**src/rtl/video_sync_normaliser.sv**
```systemverilog
`default_nettype none
// ============================================================================
//  Module      : video_sync_normaliser
//  Description : Detects hsync/vsync polarity, re-times sync/blank/RGB by one
//                pixel enable and emits active-low HS/VS/CS with blanked RGB.
//  Revision    : 1.0  initial release
// ============================================================================
module video_sync_normaliser #(
    parameter int HCNT_W = 12,
    parameter int VCNT_W = 11
) (
    input  logic       clk_sys,
    input  logic       reset,
    input  logic       pixel_ena,
    input  logic       csync_en,
    input  logic       hb_in,
    input  logic       vb_in,
    input  logic       hs_in,
    input  logic       vs_in,
    input  logic [5:0] r_in,
    input  logic [5:0] g_in,
    input  logic [5:0] b_in,
    output logic       hs_out,
    output logic       vs_out,
    output logic       cs_out,
    output logic       hb_out,
    output logic       vb_out,
    output logic [5:0] r_out,
    output logic [5:0] g_out,
    output logic [5:0] b_out,
    output logic       hs_pol,
    output logic       vs_pol,
    output logic       locked
);

    localparam logic [HCNT_W-1:0] H_MAX = '1;
    localparam logic [HCNT_W-1:0] H_ONE = 1;
    localparam logic [VCNT_W-1:0] V_MAX = '1;
    localparam logic [VCNT_W-1:0] V_ONE = 1;

    logic              hsd_q, vsd_q;
    logic [HCNT_W-1:0] h_hi_q, h_hi_d, h_lo_q, h_lo_d;
    logic [VCNT_W-1:0] v_hi_q, v_hi_d, v_lo_q, v_lo_d;
    logic              hs_pol_q, hs_pol_d, hs_lock_q, hs_lock_d;
    logic              vs_pol_q, vs_pol_d, vs_lock_q, vs_lock_d;
    logic              h_new, v_new, locked_q;
    logic              hs_rise, vs_rise, hs_act, vs_act;

    logic              hs_out_q, vs_out_q, cs_out_q, hb_out_q, vb_out_q;
    logic [5:0]        r_out_q, g_out_q, b_out_q;

    assign hs_rise = ~hsd_q & hs_in;
    assign vs_rise = ~vsd_q & vs_in;

    // A short high phase relative to the low phase means the sync is active high.
    always_comb begin
        h_hi_d    = h_hi_q;
        h_lo_d    = h_lo_q;
        hs_pol_d  = hs_pol_q;
        hs_lock_d = hs_lock_q;
        h_new     = hs_pol_q;
        if (h_hi_q < h_lo_q)
            h_new = 1'b1;
        else if (h_hi_q > h_lo_q)
            h_new = 1'b0;
        if (hs_rise) begin
            hs_lock_d = (h_new == hs_pol_q);
            hs_pol_d  = h_new;
            h_hi_d    = '0;
            h_lo_d    = '0;
        end else begin
            if (hsd_q) begin
                if (h_hi_q != H_MAX) h_hi_d = h_hi_q + H_ONE;
            end else begin
                if (h_lo_q != H_MAX) h_lo_d = h_lo_q + H_ONE;
            end
            if (h_hi_q == H_MAX && h_lo_q == H_MAX) hs_lock_d = 1'b0;
        end
    end

    // Vertical measurement counts lines (raw hsync rising edges), not clocks.
    always_comb begin
        v_hi_d    = v_hi_q;
        v_lo_d    = v_lo_q;
        vs_pol_d  = vs_pol_q;
        vs_lock_d = vs_lock_q;
        v_new     = vs_pol_q;
        if (v_hi_q < v_lo_q)
            v_new = 1'b1;
        else if (v_hi_q > v_lo_q)
            v_new = 1'b0;
        if (vs_rise) begin
            vs_lock_d = (v_new == vs_pol_q);
            vs_pol_d  = v_new;
            v_hi_d    = '0;
            v_lo_d    = '0;
        end else begin
            if (hs_rise) begin
                if (vsd_q) begin
                    if (v_hi_q != V_MAX) v_hi_d = v_hi_q + V_ONE;
                end else begin
                    if (v_lo_q != V_MAX) v_lo_d = v_lo_q + V_ONE;
                end
            end
            if (v_hi_q == V_MAX && v_lo_q == V_MAX) vs_lock_d = 1'b0;
        end
    end

    always_ff @(posedge clk_sys) begin
        if (reset) begin
            hsd_q     <= 1'b0;
            vsd_q     <= 1'b0;
            h_hi_q    <= '0;
            h_lo_q    <= '0;
            v_hi_q    <= '0;
            v_lo_q    <= '0;
            hs_pol_q  <= 1'b0;
            hs_lock_q <= 1'b0;
            vs_pol_q  <= 1'b0;
            vs_lock_q <= 1'b0;
            locked_q  <= 1'b0;
        end else begin
            hsd_q     <= hs_in;
            vsd_q     <= vs_in;
            h_hi_q    <= h_hi_d;
            h_lo_q    <= h_lo_d;
            v_hi_q    <= v_hi_d;
            v_lo_q    <= v_lo_d;
            hs_pol_q  <= hs_pol_d;
            hs_lock_q <= hs_lock_d;
            vs_pol_q  <= vs_pol_d;
            vs_lock_q <= vs_lock_d;
            locked_q  <= hs_lock_q & vs_lock_q;
        end
    end

    // hs_act/vs_act are the syncs made active-high using the detected polarity.
    assign hs_act = hs_in ^ ~hs_pol_q;
    assign vs_act = vs_in ^ ~vs_pol_q;

    always_ff @(posedge clk_sys) begin
        if (reset) begin
            hs_out_q <= 1'b1;
            vs_out_q <= 1'b1;
            cs_out_q <= 1'b1;
            hb_out_q <= 1'b0;
            vb_out_q <= 1'b0;
            r_out_q  <= '0;
            g_out_q  <= '0;
            b_out_q  <= '0;
        end else if (pixel_ena) begin
            hs_out_q <= ~hs_act;
            vs_out_q <= ~vs_act;
            cs_out_q <= csync_en ? ~(hs_act ^ vs_act) : ~hs_act;
            hb_out_q <= hb_in;
            vb_out_q <= vb_in;
            r_out_q  <= (hb_in | vb_in) ? 6'd0 : r_in;
            g_out_q  <= (hb_in | vb_in) ? 6'd0 : g_in;
            b_out_q  <= (hb_in | vb_in) ? 6'd0 : b_in;
        end
    end

    assign hs_out = hs_out_q;
    assign vs_out = vs_out_q;
    assign cs_out = cs_out_q;
    assign hb_out = hb_out_q;
    assign vb_out = vb_out_q;
    assign r_out  = r_out_q;
    assign g_out  = g_out_q;
    assign b_out  = b_out_q;
    assign hs_pol = hs_pol_q;
    assign vs_pol = vs_pol_q;
    assign locked = locked_q;

endmodule
`default_nettype wire

```
**config.mk**
```make
export PLATFORM = asap7
export DESIGN_NAME = video_sync_normaliser
export DESIGN_NICKNAME = d
export VERILOG_FILES = /design/src/rtl/video_sync_normaliser.sv
export SDC_FILE = /design/constraint.sdc
export NUM_CORES = 1
export LEC_CHECK = 0
export ABC_AREA = 1
export BUFFER_PORTS_ARGS = -buffer_cell BUFx2_ASAP7_75t_R
export CORE_MARGIN = 3
export CORE_UTILIZATION = 60
export CORNER = TC
export DETAILED_ROUTE_END_ITERATION = 8
export GPL_TIMING_DRIVEN = 0
export MAX_ROUTING_LAYER = M5
export PLACE_DENSITY = 0.83
export SETUP_SLACK_MARGIN = 50.0
export SLEW_MARGIN = 20
export SYNTH_ARGS = -nofsm -noshare
export SYNTH_HDL_FRONTEND = slang
export SYNTH_SLANG_ARGS = --single-unit
```
**constraint.sdc**
```tcl
# times in ps, capacitances in fF
create_clock -name clk_sys -period 320 [get_ports clk_sys]
set_clock_uncertainty 15 [all_clocks]
set_input_delay 16 -clock clk_sys [delete_from_list [all_inputs] [get_ports clk_sys]]
set_output_delay 16 -clock clk_sys [all_outputs]
set_load 3 [all_outputs]
```
* Yosys cells after proc, flatten, opt, wreduce, memory -nomap -nowiden
Index checks and enable logic that the tools add are counted.
** Operators by class
- Mux-type cells :: 12
- Equality and inequality tests :: 10
- $add $sub $neg :: 4
- Reduce and logical (&&, ||, !) cells :: 10
- Bitwise gates (word level) :: 14
- Magnitude comparators :: 4
** Operators with widths (count)
- 12-bit by 1-bit adder with 12-bit output, second input constant :: 2
- 12-bit == test, second input constant :: 2
- 12-bit inequality test, second input constant :: 2
- 11-bit by 1-bit adder with 11-bit output, second input constant :: 2
- 11-bit == test, second input constant :: 2
- 11-bit inequality test, second input constant :: 2
- 6-bit 2-to-1 mux :: 3
- 12-bit > comparator :: 1
- 12-bit less-than comparator :: 1
- 11-bit > comparator :: 1
- 11-bit less-than comparator :: 1
- 1-bit 2-to-1 mux :: 9
- 1-bit inverter :: 7
- 3-bit AND reduction :: 2
- 2-bit AND reduction :: 2
- 2-bit nonzero test :: 2
- 2-bit OR reduction :: 2
- 1-bit AND :: 3
- 1-bit bitwise XOR :: 3
- 1-bit == test :: 2
- 1-bit logical AND :: 2
- 1-bit bitwise OR :: 1
** Storage, ports and cells
- Output and inout bits :: 26
- Register bits :: 76

* Depth between registers and ports, before layout
Gate-level depths: netlist of run 1.
- Depth after elaboration :: 5
- Mapped depth :: 10

* Worst setup path after synthesis of run 1
No wires, ideal clock.
- Path type :: reg2reg
- Start point :: reg h_hi_q[1]
- End point :: reg h_hi_q[9]
- Stages on the path, launching flop included :: 9
- Setup slack :: 25.5 ps
- Data arrival time :: 259.4 ps
- Data required time :: 284.8 ps
- Path through :: DFFHQNx1 > NOR2x2 > NAND2x2 > NOR2x2 > AND2x4 > AOI21x1 > BUFx6f > AO21x1 > AND3x2
** Between the ends
- Cells in the longest elaborated chain, start to end :: 2
- Elaborated cells between the ends (all ways) :: 3
- Those cells by class :: 1 x add/sub; 1 x eq/ne; 1 x reduce/logical
** RTL lines
- start, declared :: RTL line 42 : logic [HCNT_W-1:0] h_hi_q, h_hi_d, h_lo_q, h_lo_d;
- start signal, assigned :: RTL line 125 : h_hi_q <= h_hi_d;
- branches (longest 2 deep; another with 12-bit by 1-bit adder with 12-bit output)
Parallel ways; which one is timed is not known.
A chain may end at the register's enable or synchronous reset.

* Worst setup path in the final report of run 1
- Start point :: reg v_lo_q[0]
- End point :: reg v_lo_q[7]
** Between the ends
- Cells in the longest elaborated chain, start to end :: 2
- Elaborated cells between the ends (all ways) :: 3
- Those cells by class :: 1 x add/sub; 1 x eq/ne; 1 x reduce/logical
** RTL lines
- start, declared :: RTL line 43 : logic [VCNT_W-1:0] v_hi_q, v_hi_d, v_lo_q, v_lo_d;
- start signal, assigned :: RTL line 128 : v_lo_q <= v_lo_d;
- branches (longest 2 deep; another with 11-bit by 1-bit adder with 11-bit output)
Parallel ways; which one is timed is not known.

==> flow_metrics.tcl, run 1 <==
set metrics [dict create \
    status "completed" \
    synthesis.nets 563 \
    synth_xor_area_share_pct 5.70 \
    initial_utilization_pct 62.8 \
    period_needed_ps 287 \
    cts_buffer_depth 2 \
    netlist_area_um2 64.7 \
    power_density_nw_per_um2 6840 \
    yosys.area.top_type_share_pct 34.3 \
    synth_cells 537 \
    grt_max_degree 14 \
    postSynth.asyncResetShare_pct 0 \
    maxSlewViolCount 0 \
    worstRegToRegCells 10 \
    critPathMostFrequentCell "NOR2x2_ASAP7_75t_R" \
    worst_pin_slew_ps 102 \
    final_min_period_over_clock_period_pct 89.8 \
    maxClockFrequency_ghz 3.48 \
    slew-limit-headroom_pct 68.1 \
    fin_ws_ps 32.6 \
    drt_first_iter_violations 138 \
    die_w_um 16.4 \
    global_route_wire_length_before_repair_um 2510 \
    timing.critical_path.to "v_lo_q[7]$_SDFFE_PP0P_" \
    endpoint_kind "flop" \
    cts_inserted_buffers 9 \
    number_of_diodes_added_for_antenna_fixing 0 \
    drc_violations 0 \
    synth_fa_ha_area_share_pct 0.203 \
    synth.largest_area_cell "DFFHQNx1_ASAP7_75t_R" \
    timing.max_cap.violations 0 \
    synth-compound-area-share_pct 21.7 \
    placement.setup.worst_slack_ps 7.63 \
    hold_path_class "input pin to flop" \
    critical_path.top_delay_family "simple AND/OR/NAND/NOR gates" \
    final_routed_wirelength_across_all_metal_layers_um 1750 \
    wl_m4_um 187 \
    cts_sinks 76 \
    synth.most_common_cell "INVx1_ASAP7_75t_R" \
    synth_area_leaders "DFFHQNx1_ASAP7_75t_R, NOR2x1_ASAP7_75t_R, NAND2x1_ASAP7_75t_R" \
    crit_fanout 4 \
    endpoint_of_the_lowest_slack_register_to_register_path "v_lo_q[7]$_SDFFE_PP0P_" \
    fin_nets 787 \
    layout-drive-gt1-share_pct 51.8 \
    avgViaCountPerCell 6.71 \
    dp.final_hpwl_um 979 \
    synth.yosys.seq_area_share_pct 34.3 \
    finalSetupTns_ps 0 \
    overflow 0 \
    critPathMaxStageDelay_ps 67 \
    grt_use_total_pct 9.43 \
    vdd.ir_drop.worst_uv 4460 \
    portBuffers 50 \
    synth_top_flop_cell "DFFHQNx1_ASAP7_75t_R" \
    worst_r2r_startpoint "v_lo_q[0]$_SDFFE_PP0P_" \
    leading_post_synthesis_cells_by_instance_count "INVx1_ASAP7_75t_R, DFFHQNx1_ASAP7_75t_R, NOR2x1_ASAP7_75t_R, NAND2x1_ASAP7_75t_R, AND2x2_ASAP7_75t_R" \
    ant_nets 0 \
    top_level_ports 52 \
    setup_viol 0 \
    areaGrowthSynthToFinish_pct 35.4 \
    skew_pair_late_insertion_delay_ps 73 \
    cts_root_buffer "BUFx2_ASAP7_75t_R" \
    syn_area_per_cell_um2 0.120 \
    timing.critical_path.from "v_lo_q[0]$_SDFFE_PP0P_" \
    die_area_um2 268 \
    power_leakage_uw 0.0957 \
    critical_path_arrival_ps 331 \
    crit_type "flop to flop" \
    timing_hold_violations_final 0 \
    placement_rows 37 \
    total_routed_wire_length_on_the_m2_layer_um 519 \
    critical_path_cell_by_cell "NOR2x1 -> NAND2x2 -> NOR2x2 -> NAND2x2 -> NOR2x2 -> NOR2x2 -> BUFx6f -> AND2x4 -> OAI21x1 -> NOR2x1" \
    grt_setup_unrepaired "yes" \
    critical_path.startpoint_type "flop" \
    finalWeightedCongestion 0.562 \
    dieHeight_um 16.4 \
    crit_buf_inv 1 \
    clock_tree_from_tritoncts "built" \
    vias 5634 \
    m3_wire_length_um 981 \
    synth_comb_area_leader "simple AND/OR/NAND/NOR gates" \
    simple_logic_cell_fraction_of_the_synthesized_area_pct 29.9 \
    1st_pass_router_iterations 4 \
    worst_path_max_delay_cell "DFFHQNx1_ASAP7_75t_R" \
    number_of_global_route_vias_before_repair 5270 \
    crit_cells 10 \
    placeableCoreArea_um2 103 \
    cts.reportedPaths.clkPinSlew_ps 45 \
    synth-warning-count 1 \
    wl_per_cell_um 2.09 \
    setup.reg_to_reg.worst_slack_ps 33 \
    finalPower_uw 599 \
    required_ps 364 \
    flop_and_latch_count_out_of_synthesis 76 \
    netlist-cell-type-count 38 \
    htree_levels 3 \
]
[placed cells by master (no fill, tap or decap), types with 5 or more instances in the layout]
cell type,n
OAI21x1_ASAP7_75t_R,17
NOR2x2_ASAP7_75t_R,8
DFFHQNx1_ASAP7_75t_R,72
NAND2x1_ASAP7_75t_R,42
INVx2_ASAP7_75t_R,10
OA21x2_ASAP7_75t_R,31
AND2x2_ASAP7_75t_R,41
NOR2x1_ASAP7_75t_R,57
XNOR2x2_ASAP7_75t_R,12
AND3x1_ASAP7_75t_R,17
AO21x1_ASAP7_75t_R,31
XOR2x2_ASAP7_75t_R,11
AOI21x1_ASAP7_75t_R,27
INVx1_ASAP7_75t_R,69
BUFx2_ASAP7_75t_R,141
OR2x2_ASAP7_75t_R,5
NAND2x2_ASAP7_75t_R,12
BUFx3_ASAP7_75t_R,89
AO32x1_ASAP7_75t_R,18
BUFx6f_ASAP7_75t_R,9
[kinds of logic after synthesis]
kind of cell,count (synthesis)
XOR/XNOR,23
flip-flops,76
AO/OA/AOI/OAI,130
adder cells (fa/ha/maj),1
AND/OR/NAND/NOR,207
buffers and inverters,100
[stage by stage]
step,utilization [%],hold slack [ps],cells,instance area (um^2)
after global placement,68.8,30.5,661,70.9
after floorplan,-,8.04,537,65.1
final,85.0,8.35,840,87.6
after global routing,85.0,4.70,840,87.6
after detailed placement,68.8,30.6,661,70.9
after CTS,82.8,1.95,821,85.3
[report_power, final]
group          internal (uW)  total, uW  switching, uW  leakage (uW)
Sequential               286        290           4.07        0.0170
Clock                    101        210            109       0.00250
Combinational           48.1       99.4           51.2        0.0762
[layout make-up]
| cell class | instances | area, um^2 |
|---|---|---|
| Multi-Input combinational cell | 361 | 38.5 |
| Sequential cell | 76 | 22.2 |
| Timing Repair Buffer | 213 | 17.1 |
| Fill cell | 343 | 15.4 |
| Inverter | 82 | 3.89 |
| Tap cell | 74 | 2.16 |
| Clock buffer | 14 | 1.74 |
| Buffer | 18 | 1.72 |
| Clock inverter | 2 | 0.219 |
[state kept, by name, indices dropped and copies added, names as in the netlist, 6 cells and up]
name	cells
b_out	6
g_out	6
h_hi_q	12
h_lo_q	12
r_out	6
v_hi_q	11
v_lo_q	11
[worst min path at each step]
stage,from,to,cells past startpoint
after floorplan,hs_in,hsd_q$_SDFF_PP0_,1
after global placement,hs_in,hsd_q$_SDFF_PP0_,2
after detailed placement,hs_in,hsd_q$_SDFF_PP0_,2
after CTS,csync_en,cs_out$_SDFFE_PP1P_,5
after global routing,csync_en,cs_out$_SDFFE_PP1P_,5
final,reset,locked$_SDFF_PP0_,5
[routing by layer]
layer	global-route usage, %	vias up	share of wire [%]
M1	-	2179	-
M2	12.4	3025	30
M3	16.8	370	56
M4	3.56	60	11
M5	2.14	0	3.8
M6	-	0	0
M7	-	-	0
[worst register-to-register path: stages, from the launching register on]
cell,delay (ps)
DFFHQNx1_ASAP7_75t_R,67
NOR2x1_ASAP7_75t_R,25
NAND2x2_ASAP7_75t_R,20
NOR2x2_ASAP7_75t_R,18
NAND2x2_ASAP7_75t_R,20
NOR2x2_ASAP7_75t_R,18
NOR2x2_ASAP7_75t_R,23
BUFx6f_ASAP7_75t_R,24
AND2x4_ASAP7_75t_R,20
OAI21x1_ASAP7_75t_R,11
NOR2x1_ASAP7_75t_R,14
[repair_timing]
action,in CTS,in global routing
setup buffers,67,19
pin swaps,35,42
endpoints found under the hold margin,34,0
gates cloned,3,0
endpoints found under the setup margin,42,41
hold buffers,74,0
gates resized for setup,21,12
(Power assumes the default switching activity.)
==> run 2, diff against run 1 <==
Settings changed: CORE_MARGIN 3 to unset.
==> flow_metrics.tcl, run 2 (synthesized netlist as in run 1, its figures left out) <==
set metrics [dict create \
    dieHeight_um 12.4 \
    overflow 0 \
    areaGrowthSynthToFinish_pct 34.3 \
    worst_pin_slew_ps 107 \
    hold_path_class "input pin to flop" \
    finalSetupTns_ps 0 \
    slew-limit-headroom_pct 66.7 \
    grt_use_total_pct 15.3 \
    final_min_period_over_clock_period_pct 88.8 \
    endpoint_kind "flop" \
    critPathMostFrequentCell "NOR2x1_ASAP7_75t_R" \
    crit_fanout 5 \
    ant_nets 0 \
    finalWeightedCongestion 0.580 \
    placement.setup.worst_slack_ps 6.61 \
    global_route_wire_length_before_repair_um 2300 \
    cts.reportedPaths.clkPinSlew_ps 43 \
    number_of_global_route_vias_before_repair 5035 \
    maxUsedRoutingLayer "M5" \
    final_routed_wirelength_across_all_metal_layers_um 1510 \
    htree_levels 3 \
    avgViaCountPerCell 6.48 \
    die_area_um2 153 \
    worst_path_max_delay_cell "DFFHQNx2_ASAP7_75t_R" \
    power_density_nw_per_um2 7020 \
    timing_hold_violations_final 0 \
    maxSlewViolCount 0 \
    most_frequent_standard_cell_in_the_layout_excluding_fill_and_tap_cells "BUFx2_ASAP7_75t_R" \
    top_level_ports 52 \
    fin_ws_ps 35.8 \
    layout-drive-gt1-share_pct 51.0 \
    wl_per_cell_um 1.82 \
    1st_pass_router_iterations 4 \
    largestRegisters "h_hi_q (12), h_lo_q (12)" \
    grt_max_degree 14 \
    dp.final_hpwl_um 871 \
    critical_path_arrival_ps 325 \
    fin_nets 777 \
    nFillCells 407 \
    final_core_utilization_pct 82.1 \
    placeableCoreArea_um2 106 \
    critical_path.startpoint_type "flop" \
    wl_m4_um 112 \
    portBuffers 50 \
    critPathMaxStageDelay_ps 76 \
    cts_inserted_buffers 9 \
    crit_type "flop to flop" \
    initial_utilization_pct 61.1 \
    grt_setup_unrepaired "yes" \
    status "completed" \
    final-instance-count-excl-fill 831 \
    vdd.ir_drop.worst_uv 3810 \
    critical_path_cell_by_cell "INVx3 -> AND4x1 -> AND2x4 -> AOI21x1 -> INVx2 -> NOR2x1 -> AO21x1 -> NOR2x1" \
    die_w_um 12.4 \
    skew_pair_late_insertion_delay_ps 68 \
    cts_buffer_depth 2 \
    drt_first_iter_violations 68 \
    timing.max_cap.violations 0 \
    cts_sinks 76 \
    clock_tree_from_tritoncts "built" \
    maxClockFrequency_ghz 3.52 \
    total_routed_wire_length_on_the_m2_layer_um 478 \
    cts_root_buffer "BUFx2_ASAP7_75t_R" \
    setup_viol 0 \
    vias 5386 \
    m3_wire_length_um 877 \
    placement_rows 38 \
    required_ps 361 \
    drc_violations 0 \
    period_needed_ps 284 \
    power_leakage_uw 0.0936 \
    number_of_diodes_added_for_antenna_fixing 0 \
    final_cell_mix "BUFx2_ASAP7_75t_R, BUFx3_ASAP7_75t_R, DFFHQNx1_ASAP7_75t_R, INVx1_ASAP7_75t_R, NOR2x1_ASAP7_75t_R" \
    place_inst 663 \
    hold-worst-slack_ps 4.41 \
]
==> run 2: cell count changes in the layout (fill, tap and decap cells not counted), sizes merged <==
cell and delta:
BUF -11
==> run 2: report_power, final <==
| group | internal (uW) | switching (uW) |
|---|---|---|
| Sequential | 286 | 3.93 |
| Combinational | 48.4 | 49.4 |
| Clock | 113 | 109 |
| Total | 447 | 162 |
==> run 2: area by class of cell <==
type	count	area [um^2]	share of cell area [%]
repair buffers	203	16.3	18.7
well taps	76	2.22	2.55
clock buffers	13	1.85	2.13
flip-flops and latches	76	22.2	25.6
inverters	82	3.89	4.48
multi-input cells	361	38.5	44.3
clock inverters	2	0.219	0.252
plain buffers	18	1.72	1.98
==> run 2: worst paths after layout <==
| path | start | to | slack, ps | cells past startpoint |
|---|---|---|---|---|
| setup / recovery | h_hi_q[9]$_SDFFE_PP0P_ | h_hi_q[5]$_SDFFE_PP0P_ | 36 | 8 |
| hold / removal | r_in[3] | r_out[3]$_SDFFE_PP0P_ | 4 | 5 |
| setup reg to reg | h_hi_q[9]$_SDFFE_PP0P_ | h_hi_q[5]$_SDFFE_PP0P_ | 36 | 8 |
| hold reg to reg | vs_lock_q$_SDFFE_PP0P_ | locked$_SDFF_PP0_ | 38 | 1 |
==> run 2: repair_timing <==
| item | 4_1_cts | 5_1_grt |
|---|---|---|
| setup endpoints to repair | 43 | 39 |
| pin swaps | 41 | 31 |
| endpoints found under the hold margin | 34 | 7 |
| setup buffers | 63 | 16 |
| hold buffers | 65 | 7 |
| cloned | 2 | 0 |
| gates resized for setup | 22 | 9 |
==> run 2: metrics by stage <==
stage	area, um^2	total power [uW]
after floorplan	65.1	359
after global placement	71.0	375
after detailed placement	71.0	376
after CTS	84.4	602
after global routing	86.9	621
final	86.9	610
==> run 2: layer usage <==
metal  global-route usage [%]  vias up
M2                       22.5     2869
M4                       2.66       60
M1                          -     2158
M3                       27.8      299
M6                          -        0
M7                          -        -
M5                       3.54        0
==> run 2: critical path, delay by kind of cell, from the launching register on <==
| kind | cells | cell delay, ps |
|---|---|---|
| and+or+nand+nor | 4 | 91 |
| AOI/OAI and AO/OA | 2 | 49 |
| buffers and inverters | 2 | 38 |
| DFF | 1 | 76 |
==> run 3, diff against run 2 <==
Settings changed: ABC_AREA 1 to 0, CORE_UTILIZATION 60 to 64, PLACE_DENSITY 0.83 to 0.88.
Clock period 320 ps to 345 ps, I/O delays scaled along.
==> flow_metrics.tcl, run 3 <==
set metrics [dict create \
    synth.yosys.seq_area_share_pct 37.1 \
    worst_r2r_startpoint "h_hi_q[10]$_SDFFE_PP0P_" \
    postSynth.asyncResetShare_pct 0 \
    htree_levels 3 \
    initial_utilization_pct 65.7 \
    dieHeight_um 11.7 \
    worst_pin_slew_ps 105 \
    leading_post_synthesis_cells_by_instance_count "DFFHQNx1_ASAP7_75t_R, INVx1_ASAP7_75t_R, NOR2x1_ASAP7_75t_R, OR3x1_ASAP7_75t_R, AND2x2_ASAP7_75t_R" \
    cts_inserted_buffers 9 \
    finalWeightedCongestion 0.608 \
    synthesis.nets 481 \
    required_ps 385 \
    sequential_cell_area_um2 22.2 \
    number_of_global_route_vias_before_repair 4920 \
    cts_root_buffer "BUFx2_ASAP7_75t_R" \
    fin_nets 701 \
    ant_nets 0 \
    endpoint_of_the_lowest_slack_register_to_register_path "hs_lock_q$_SDFFE_PP0P_" \
    cts_sinks 76 \
    final_cell_mix "BUFx2_ASAP7_75t_R, BUFx3_ASAP7_75t_R, INVx1_ASAP7_75t_R, DFFHQNx1_ASAP7_75t_R, NOR2x1_ASAP7_75t_R" \
    placeableCoreArea_um2 90.8 \
    largestRegisters "h_hi_q (12), h_lo_q (12)" \
    overflow 0 \
    m3_wire_length_um 1010 \
    critical_path.startpoint_type "flop" \
    multiInputGateArea_um2 32.7 \
    clock_tree_from_tritoncts "built" \
    synth-warning-count 1 \
    wl_m4_um 262 \
    layout-drive-gt1-share_pct 51.5 \
    maxClockFrequency_ghz 3.19 \
    die_area_um2 136 \
    critical_path_cell_by_cell "BUFx6f -> XNOR2x1 -> OA211x2 -> OA211x2 -> OA211x2 -> OA211x2 -> AOI211x1" \
    critPathMostFrequentCell "OA211x2_ASAP7_75t_R" \
    finalPower_uw 583 \
    maxSlewViolCount 0 \
    placed_cell_area_um2 65.3 \
    finalSetupTns_ps 0 \
    layout.cell_area.non_filler_um2 80.9 \
    cts_buffer_depth 2 \
    setup_viol 0 \
    drc_violations 0 \
    vias 5654 \
    wl_per_cell_um 2.57 \
    netlist-cell-type-count 40 \
    hold_depth 4 \
    timing.critical_path.from "h_hi_q[10]$_SDFFE_PP0P_" \
    setup.reg_to_reg.worst_slack_ps 31 \
    power_density_nw_per_um2 7200 \
    crit_buf_inv 1 \
    grt.m4_usage_pct 2.78 \
    final_min_period_over_clock_period_pct 90.9 \
    synth.largest_area_cell "DFFHQNx1_ASAP7_75t_R" \
    synth_cells 455 \
    critPathMaxStageDelay_ps 62 \
    nFillCells 221 \
    1st_pass_router_iterations 4 \
    endpoint_kind "flop" \
    critical_path_arrival_ps 353 \
    hp-start "vb_in" \
    syn_area_per_cell_um2 0.131 \
    use_m2_pct 30.7 \
    skew_pair_late_insertion_delay_ps 71 \
    netlist_area_um2 59.7 \
    cts.reportedPaths.clkPinSlew_ps 43 \
    timing.hold.worst_endpoint "vb_out$_SDFFE_PP0P_" \
    final_routed_wirelength_across_all_metal_layers_um 1930 \
    status "completed" \
    flop_and_latch_count_out_of_synthesis 76 \
    total_routed_wire_length_on_the_m2_layer_um 582 \
    drt_first_iter_violations 190 \
    dp.final_hpwl_um 766 \
    worst_path_max_delay_cell "DFFHQNx1_ASAP7_75t_R" \
    grt_setup_unrepaired "yes" \
    areaGrowthSynthToFinish_pct 35.6 \
    top_level_ports 52 \
    period_needed_ps 314 \
    grt_max_degree 15 \
    placement_rows 35 \
    grt_most_used_layer "M3" \
    grt_use_total_pct 18.7 \
    critical_path.top_delay_family "compound AO/OA/AOI/OAI gates" \
    avgViaCountPerCell 7.54 \
    timing_hold_violations_final 0 \
    power_leakage_uw 0.0875 \
    portBuffers 49 \
    yosys.area.top_type_share_pct 37.1 \
    synth.most_common_cell "DFFHQNx1_ASAP7_75t_R" \
    slew-limit-headroom_pct 67.3 \
    global_route_wire_length_before_repair_um 2510 \
    die_w_um 11.7 \
    grt_util_m3_pct 31.8 \
    number_of_diodes_added_for_antenna_fixing 0 \
    synth_top_flop_cell "DFFHQNx1_ASAP7_75t_R" \
    crit_type "flop to flop" \
    crit_fanout 3 \
    synth_area_leaders "DFFHQNx1_ASAP7_75t_R, XNOR2x2_ASAP7_75t_R, INVx1_ASAP7_75t_R" \
    vdd.ir_drop.worst_uv 3010 \
    most_frequent_standard_cell_in_the_layout_excluding_fill_and_tap_cells "BUFx2_ASAP7_75t_R" \
    worstRegToRegCells 7 \
    timing.max_cap.violations 0 \
    hold_path_class "input pin to flop" \
]
[run 3: cell count changes after synthesis, sizes merged, moves of 14 or more]
cell,change
NOR2,-35
NAND2,-35
AO21,-18
AND2,-20
AOI21,-24
OA21,-29
AO32,-16
OA211,+14
OR3,+26
AOI22,+17
[run 3: layout make-up]
| cell class | count | area share (%) |
|---|---|---|
| multi-input combinational | 286 | 40.4 |
| sequential | 76 | 27.5 |
| timing repair buffer | 209 | 20.1 |
| inverter | 72 | 3.91 |
| clock buffer | 13 | 2.58 |
| tap | 70 | 2.52 |
| buffer | 21 | 2.36 |
| clock inverter | 3 | 0.631 |
[run 3: how the worst max path moves through the flow]
stage / to / cells past startpoint / slack [ps]
finish: hs_lock_q$_SDFFE_PP0P_ / 7 / 31
CTS: hs_lock_q$_SDFFE_PP0P_ / 7 / 40
global placement: v_hi_q[9]$_SDFFE_PP0P_ / 7 / 39
global route: hs_lock_q$_SDFFE_PP0P_ / 7 / 29
floorplan: hs_lock_q$_SDFFE_PP0P_ / 6 / 51
detailed placement: hs_lock_q$_SDFFE_PP0P_ / 6 / 37
[run 3: through the flow]
step / hold WS (ps) / instances / util, % / worst slack [ps]
after detailed placement: 27.8 / 574 / 71.9 / 37.0
after global routing: 2.15 / 750 / 89.1 / 29.3
after CTS: 4.23 / 715 / 85.5 / 40.4
final: 5.94 / 750 / 89.1 / 31.3
after global placement: 27.7 / 574 / 71.9 / 39.2
after floorplan: 9.20 / 455 / - / 50.8
[run 3: what timing repair did]
action,4_1_cts,5_1_grt
setup buffers,33,35
pin swaps,25,45
endpoints found under the hold margin,42,0
resized for setup,7,7
setup endpoints to repair,16,21
hold buffers,92,0
[run 3: power by group]
part / total, uW / switching (uW) / internal, uW
logic: 80.0 / 41.5 / 38.5
registers: 271 / 5.99 / 265
clock network: 232 / 109 / 123
total: 583 / 156 / 427
[run 3: kinds of logic after synthesis]
| group | after synthesis | share of synthesized area [%] |
|---|---|---|
| AOI/OAI and AO/OA | 87 | 19.0 |
| xor gates and xnor gates | 38 | 10.3 |
| adders and majority gates | 2 | 0.440 |
| buffers and inverters | 93 | 8.24 |
| DFF | 76 | 37.1 |
| and+or+nand+nor | 159 | 24.9 |
[run 3: metal layers]
metal	up-vias	share of wire, %
M1	1976	-
M2	2938	30
M3	660	53
M4	80	14
M5	0	3.6
M6	0	0
M7	-	0
[run 3: worst reg2reg max path, stage by stage (launching register included)]
cell and delay [ps]:
DFFHQNx1_ASAP7_75t_R 62, BUFx6f_ASAP7_75t_R 24, XNOR2x1_ASAP7_75t_R 22, OA211x2_ASAP7_75t_R 40, OA211x2_ASAP7_75t_R 42, OA211x2_ASAP7_75t_R 43, OA211x2_ASAP7_75t_R 35, AOI211x1_ASAP7_75t_R 17
